<file path="config.mk">
export PLATFORM = ihp-sg13g2
export DESIGN_NAME = phase_bank
export DESIGN_NICKNAME = d
export VERILOG_FILES = /design/src/rtl/phase_bank.sv
export SDC_FILE = /design/constraint.sdc
export NUM_CORES = 2
export LEC_CHECK = 0
export BUFFER_PORTS_ARGS = -buffer_cell sg13g2_buf_2
export CORE_MARGIN = 22
export CORE_UTILIZATION = 55
export CTS_BUF_LIST = sg13g2_buf_2
export DETAILED_ROUTE_END_ITERATION = 10
export HOLD_SLACK_MARGIN = 0.03
export PLACE_DENSITY = 0.77
export SLEW_MARGIN = 20
export SYNTH_ARGS = -nofsm -noshare
export SYNTH_HDL_FRONTEND = slang
export SYNTH_SLANG_ARGS = --single-unit
</file>
<file path="constraint.sdc">
create_clock -name clk -period 2.8 [get_ports clk]
set_clock_uncertainty 0.05 [all_clocks]
set_input_delay 0.56 -clock clk [delete_from_list [all_inputs] [get_ports clk]]
set_output_delay 0.56 -clock clk [all_outputs]
set_load 0.02 [all_outputs]
</file>
<file path="src/rtl/phase_bank.sv">
// Phase bank for a transducer array: calibration, shadow and active phase tables.
// Phase writes are calibrated through a two-stage pipeline into the shadow table.
// The shadow table is copied to the active table on a carrier-period tick once a
// commit has been requested.
module phase_bank #(
  parameter int unsigned N_CHANNELS  = 64,
  parameter logic [7:0]  COMMIT_ADDR = 8'hFF
) (
  input  logic                    clk,
  input  logic                    rst,
  input  logic [31:0]             latest_data,
  input  logic                    phase_parse_en,
  input  logic                    phase_calib_en,
  input  logic                    global_enable,
  input  logic                    period_tick,
  output logic [N_CHANNELS*8-1:0] phases_out,
  output logic [N_CHANNELS-1:0]   channel_en_out,
  output logic                    commit_pending,
  output logic [15:0]             commit_count,
  output logic                    addr_error
);

  logic [7:0] calib_q  [N_CHANNELS];
  logic [7:0] shadow_q [N_CHANNELS];
  logic [7:0] active_q [N_CHANNELS];

  logic       s1_valid_q, s1_commit_q;
  logic [7:0] s1_addr_q, s1_sum_q;

  logic                  pending_q, fresh_q;
  logic [15:0]           count_q;
  logic                  err_q;
  logic [N_CHANNELS-1:0] chen_q;

  logic [7:0] in_addr, in_phase, calib_sel;
  logic       in_commit, is_chan, err_now, commit_now;
  logic       unused_hi;

  assign in_addr   = latest_data[7:0];
  assign in_phase  = latest_data[15:8];
  assign unused_hi = ^latest_data[31:16];

  // Decode the incoming address and read the calibration entry for it.
  // calib_q in the strobe cycle already holds every calib write from earlier cycles
  // but not one strobed in this same cycle, which is exactly the visibility wanted.
  always_comb begin
    in_commit  = (in_addr == COMMIT_ADDR);
    is_chan    = ({24'd0, in_addr} < N_CHANNELS) && !in_commit;
    err_now    = (phase_parse_en && !is_chan && !in_commit) || (phase_calib_en && !is_chan);
    // A request that became pending at the previous edge must wait for a later tick.
    commit_now = period_tick && pending_q && !fresh_q;
    calib_sel  = '0;
    for (int unsigned i = 0; i < N_CHANNELS; i++) begin
      if (in_addr == 8'(i)) calib_sel = calib_q[i];
    end
  end

  // Calibration table and stage-1 pipeline register (address plus calibrated phase).
  always_ff @(posedge clk) begin
    if (rst) begin
      for (int unsigned i = 0; i < N_CHANNELS; i++) calib_q[i] <= '0;
      s1_valid_q  <= 1'b0;
      s1_commit_q <= 1'b0;
      s1_addr_q   <= '0;
      s1_sum_q    <= '0;
    end else begin
      if (phase_calib_en && is_chan) begin
        for (int unsigned i = 0; i < N_CHANNELS; i++) begin
          if (in_addr == 8'(i)) calib_q[i] <= in_phase;
        end
      end
      s1_valid_q  <= phase_parse_en && is_chan;
      s1_commit_q <= phase_parse_en && in_commit;
      s1_addr_q   <= in_addr;
      s1_sum_q    <= in_phase + calib_sel;
    end
  end

  // Stage 2: shadow write, and shadow-to-active copy on a qualifying tick.
  // The copy reads shadow_q, so a shadow write landing on the same edge is not included.
  always_ff @(posedge clk) begin
    if (rst) begin
      for (int unsigned i = 0; i < N_CHANNELS; i++) begin
        shadow_q[i] <= '0;
        active_q[i] <= '0;
      end
      count_q <= '0;
    end else begin
      if (s1_valid_q) begin
        for (int unsigned i = 0; i < N_CHANNELS; i++) begin
          if (s1_addr_q == 8'(i)) shadow_q[i] <= s1_sum_q;
        end
      end
      if (commit_now) begin
        for (int unsigned i = 0; i < N_CHANNELS; i++) active_q[i] <= shadow_q[i];
        count_q <= count_q + 16'd1;
      end
    end
  end

  // Commit request tracking, sticky address error and registered channel enables.
  always_ff @(posedge clk) begin
    if (rst) begin
      pending_q <= 1'b0;
      fresh_q   <= 1'b0;
      err_q     <= 1'b0;
      chen_q    <= '0;
    end else begin
      // Requests while already pending merge; one arriving on the commit edge re-arms.
      fresh_q <= s1_commit_q && (!pending_q || commit_now);
      if (s1_commit_q) begin
        pending_q <= 1'b1;
      end else if (commit_now) begin
        pending_q <= 1'b0;
      end
      if (err_now) err_q <= 1'b1;
      chen_q <= {N_CHANNELS{global_enable}};
    end
  end

  // Flatten the active table onto the output bus.
  always_comb begin
    phases_out = '0;
    for (int unsigned i = 0; i < N_CHANNELS; i++) phases_out[8*i +: 8] = active_q[i];
  end

  assign channel_en_out = chen_q;
  assign commit_pending = pending_q;
  assign commit_count   = count_q;
  assign addr_error     = err_q;

endmodule

</file>
== After elaboration in Yosys (flattened, before gate mapping) ==
Memories as Yosys holds them, arrays and structs flattened.
Cells that the tools add are included.

* Flip-flop bits (word level): 38
* RAM bits: 1536
* Input port bits: 38
* Output and inout bits: 594
* Logic and storage cells: 1128
* Memories kept: 3

{| class="wikitable"
|+ Memory list
! name !! depth !! bits a word !! read ports !! clocked after memory_dff !! wr ports !! line !! source
|-
| active_q || 64 || 8 || 64 || 0 || 64 || 25 || <nowiki>logic [7:0] active_q [N_CHANNELS];</nowiki>
|-
| calib_q || 64 || 8 || 64 || 0 || 64 || 23 || <nowiki>logic [7:0] calib_q [N_CHANNELS];</nowiki>
|-
| shadow_q || 64 || 8 || 64 || 0 || 64 || 24 || <nowiki>logic [7:0] shadow_q [N_CHANNELS];</nowiki>
|}

* Add/subtract/negate cells: 2
* Order comparisons: 1
* Equality and inequality tests: 127
* Muxes and demuxes: 775
* Bitwise logic cells: 192
* Reduce and logical (&&, ||, !) cells: 19

{| class="wikitable"
|+ Operators with widths
! operator !! number
|-
| $mux 8 || 256
|-
| $mux 1 || 519
|-
| $eq 8x6->1 const B || 64
|-
| $eq 8x5->1 const B || 32
|-
| $or 1x1->1 || 192
|-
| $eq 8x4->1 const B || 16
|-
| $eq 8x3->1 const B || 8
|-
| $eq 8x2->1 const B || 4
|-
| $add 16x1->16 const B || 1
|-
| $eq 8x1->1 const B || 2
|-
| $logic_not 8->1 || 2
|-
| $logic_and 1x1->1 || 10
|-
| $add 8x8->8 || 1
|-
| $eq 8x8->1 const B || 1
|-
| $lt 8x7->1 const B || 1
|-
| $logic_not 1->1 || 4
|-
| $logic_or 1x1->1 || 2
|-
| $reduce_bool 2->1 || 1
|}

== Longest topological paths before layout ==
* Depth after elaboration: 66
* Depth in mapped cells: 19
* Gate-level depth less buffers: 12

== Least setup slack after synthesis ==
OpenSTA, ideal clock, no wires.

* Path type: input -> register
* From: input latest_data[1]
* To: register s1_sum_q[6]
* Library setup time: 126 ps
* Arrival time: 2321 ps
* Data required time: 2624 ps
* Setup slack: 303 ps
* Stages on the path: 18
* Path buffers: 6
* Cells stage by stage: buf_16 > buf_16 > and2_2 > buf_8 > and2_2 > buf_8 > a22oi_1 > and4_1 > nand4_1 > a221oi_1 > nand3_1 > buf_4 > a221oi_1 > buf_8 > nor3_2 > nor4_2 > or3_1 > a21oi_2

* Longest elaborated chain between the ends: 66
* Elaborated cells on any way between the ends: 129
* Classes of those cells: add/sub (1); eq/ne (63); mux (64); reduce/logical (1)

{| class="wikitable"
|+ Ends and longest elaborated chain
! what !! line !! source
|-
| start, declared || 11 || <nowiki>input logic [31:0] latest_data,</nowiki>
|-
| $logic_not 8->1 || 54 || <nowiki>if (in_addr == 8'(i)) calib_sel = calib_q[i];</nowiki>
|-
| $mux 8 (63 in series) || 54 ||
|-
| $mux 8 * || 54 ||
|-
| $add 8x8->8 * || 75 || <nowiki>s1_sum_q <= in_phase + calib_sel;</nowiki>
|-
| end signal, assigned || 75 ||
|-
| end, declared || 28 || <nowiki>logic [7:0] s1_addr_q, s1_sum_q;</nowiki>
|}

Every way passes the cells marked *; elsewhere a longest branch is shown, timed or not.
A chain may end at the register's enable or synchronous reset.

== Worst setup path in the final report ==
* From: register channel_en_out[0] (netlist name)
* To: output channel_en_out[46]

{| class="wikitable"
|+ RTL lines
! what !! line !! source
|-
| end, declared || 17 || <nowiki>output logic [N_CHANNELS-1:0] channel_en_out,</nowiki>
|}

No word-level cell between the ends.

==> impl_metrics.env <==
export IMPL_status="complete, but fails checks"
export IMPL_violations="max-fanout violations"
export IMPL_clk_pin_slew_ps=60
export IMPL_required_ps=2190
export IMPL_use_metal3_pct=23.6
export IMPL_tightestPinTransition_ps=759
export IMPL_core_area_um2=239000
export IMPL_htreeDepth=6
export IMPL_well_tap_count=0
export IMPL_crit_buf_inv=6
export IMPL_via_per_inst=5.79
export IMPL_rows=129
export IMPL_fp_dieH_um=533
export IMPL_num_io_pins=632
export IMPL_dieWidth_um=533
export IMPL_finalHoldViolations=0
export IMPL_cp_data_arrival_time_ps=1830
export IMPL_synth_most_common_cell="nand2_1"
export IMPL_initial_core_util_pct=55.2
export IMPL_cpLargestDelayFamily="buffers and inverters"
export IMPL_die_area_um2=284000
export IMPL_insertedDiodeCount=0
export IMPL_dpl_hpwl_mm=263
export IMPL_drv_slew=0
export IMPL_synthDistinctLibCells=40
export IMPL_drv_fanout=1
export IMPL_antenna_left=0
export IMPL_layout_cells_non_filler=10900
export IMPL_hp_class="reg -> reg"
export IMPL_crit_fanout=8
export IMPL_gp_congestion=0.621
export IMPL_nFillCells=11900
export IMPL_critPathLaunchType="flip-flop"
export IMPL_avgSynthCellArea_um2=16.8
export IMPL_grt_pass1_vias=61800
export IMPL_totalNegativeSetupSlack_ps=0
export IMPL_antenna_found_initial=2
export IMPL_grt_pass1_wl_mm=479
export IMPL_synth_area_top_cells="dfrbpq_1 (59%), nand2_1 (14%), a21oi_1 (7.1%)"
export IMPL_drt_iter0_markers=4611
export IMPL_grt_use_total_pct=14.4
export IMPL_finalSetupViolations=0
export IMPL_cts_buffers_inserted=448
export IMPL_period_share_pct=87.2
export IMPL_rsz0062_at_grt="false"
export IMPL_clk_latency_ps=920
export IMPL_grt_busiest_layer="Metal2"
export IMPL_synthTopCellsByCount="nand2_1 (2465), dfrbpq_1 (1574), a21oi_1 (1025)"
export IMPL_synth_top_area_cell="dfrbpq_1"
export IMPL_firstDrtPassIters=5
export IMPL_routed_via_count=63100
export IMPL_grt_use_metal4_pct=0.974
export IMPL_synth_ff_type="dfrbpq_1"
export IMPL_routedWlPerCell_um=30.4
export IMPL_ys_seq_area_share_pct=58.6
export IMPL_fmax_ghz=0.410
export IMPL_root_buffer="buf_2"
export IMPL_drc=0
export IMPL_grt_use_metal2_pct=34.1
export IMPL_grt_max_degree=17
export IMPL_cts_tree="built"
export IMPL_synthCells=7851
export IMPL_crit_slowest_cell="dfrbpq_2"
export IMPL_p_per_area_nw_per_um2=262
export IMPL_drt_total_wl_mm=331
export IMPL_drive_gt1_share_pct=11.9
export IMPL_leakage_nw=5820
export IMPL_grt_ovfl_total=0
export IMPL_cap_viol_max_count=0
export IMPL_cts_buffer_depth=4
export IMPL_ir_drop_uv=18900
export IMPL_numPlacedInstances=10200
export IMPL_max_stage_delay_ps=230
export IMPL_fin_nets=10700
export IMPL_synth_seq_cells=1574
export IMPL_synth_top_area_share_pct=58.6
export IMPL_crit_chain="buf_2 -> buf_2 -> buf_2 -> buf_1 -> buf_2 -> buf_2"
export IMPL_syn2layout_area_growth_pct=18.3
export IMPL_portBuffers=615
export IMPL_crit_type="reg -> out"
export IMPL_ys_warn_count=1
export IMPL_cts_sinks=1574
export IMPL_slew_headroom_pct=69.7
export IMPL_syn_cell_area_um2=132000
export IMPL_final_core_util_pct=65.3
export IMPL_endpoint_kind="output port"
export IMPL_crit_top_cell="buf_2"
export IMPL_layout_min_cycle_time_ps=2440
-- tightest hold or removal path, cell delays in order, from the launching register on --
cell	delay (ps)
dfrbpq_1	200
nand2_1	40
a21oi_1	50
-- cells in the final DEF, fill, tap and decap left out, drive strengths merged, types with 10 or more instances in the layout --
cell type    count
nand2         2466
xnor2           17
nor2           167
a22oi          179
nor3            29
nand3           91
buf           2125
and3            11
o21ai          371
nand3b          15
nand2b         353
mux2           242
and4            10
nor2b          240
nand4           45
inv            225
tiehi         1574
xor2            11
and2            61
a21oi         1026
a221oi          18
dlygate4sd3     22
a21o            10
dfrbpq        1574
-- worst paths after layout --
path,start,to,slack (ps),cells past startpoint
hold reg to reg,shadow_q[0][200]$_SDFFCE_PN0P_,active_q[0][200]$_SDFFCE_PN0P_,240,2
setup / recovery,channel_en_out[0]$_SDFF_PP0_,channel_en_out[46],360,6
hold / removal,shadow_q[0][200]$_SDFFCE_PN0P_,active_q[0][200]$_SDFFCE_PN0P_,240,2
setup reg to reg,calib_q[0][112]$_SDFFCE_PN0P_,s1_sum_q[6]$_SDFF_PP0_,470,13
-- state kept, by name (all words and copies together) (netlist names), 8 cells and up --
register	cells
active_q	512
calib_q	512
commit_count	16
s1_addr_q	8
s1_sum_q	8
shadow_q	512
-- report_power, final --
part	total [mW]	internal, mW	switching [mW]
clock	9.34	3.50	5.83
combinational	1.32	0.336	0.987
sequential	30.2	30.2	0.0271
-- layer usage --
layer   wire length [um]  share of wire (%)
Metal2            159000                 48
Metal3            149000                 45
Metal4             22000                6.6
Metal5              1110               0.34
-- repair_timing --
action / CTS / global route
resized for setup: 0 / 5
endpoints found under the setup margin: 0 / 15
hold buffers: 17 / 5
setup buffers: 0 / 0
endpoints found under the hold margin: 78 / 14
-- through the flow --
step | hold slack, ps | total power [mW] | instance area [um2] | setup slack [ps]
floorplan | 204 | 31.6 | 143000 | 303
global placement | 230 | 32.0 | 150000 | -92.1
detailed placement | 236 | 32.0 | 150000 | -169
CTS | 47.6 | 40.6 | 156000 | 28.1
global route | 65.9 | 41.8 | 156000 | 34.5
finish | 240 | 40.9 | 156000 | 360
-- final cells by class --
class / instances / area (um2) / share of cell area, %
inverters: 16 / 88.9 / 0.0571
clock inverters: 209 / 1180 / 0.760
tie cells: 1574 / 11400 / 7.33
clock buffers: 465 / 4220 / 2.71
multi-input cells: 5381 / 47200 / 30.3
repair buffers: 1682 / 14600 / 9.36
flip-flops and latches: 1574 / 77100 / 49.5
-- cell families (layout without fill, tap and decap cells) --
kind of cell	count (synthesis)	in the layout	share of synthesized area [%]
AO/OA/AOI/OAI	1604	1604	11.4
XOR/XNOR	28	28	0.309
buffers and inverters	895	2372	5.59
flip-flops	1574	1574	58.6
multiplexers	244	244	3.39
other	1	1574	0.00551
AND/OR/NAND/NOR	3505	3505	20.8
Note: power is estimated with default switching activity, not from simulation.
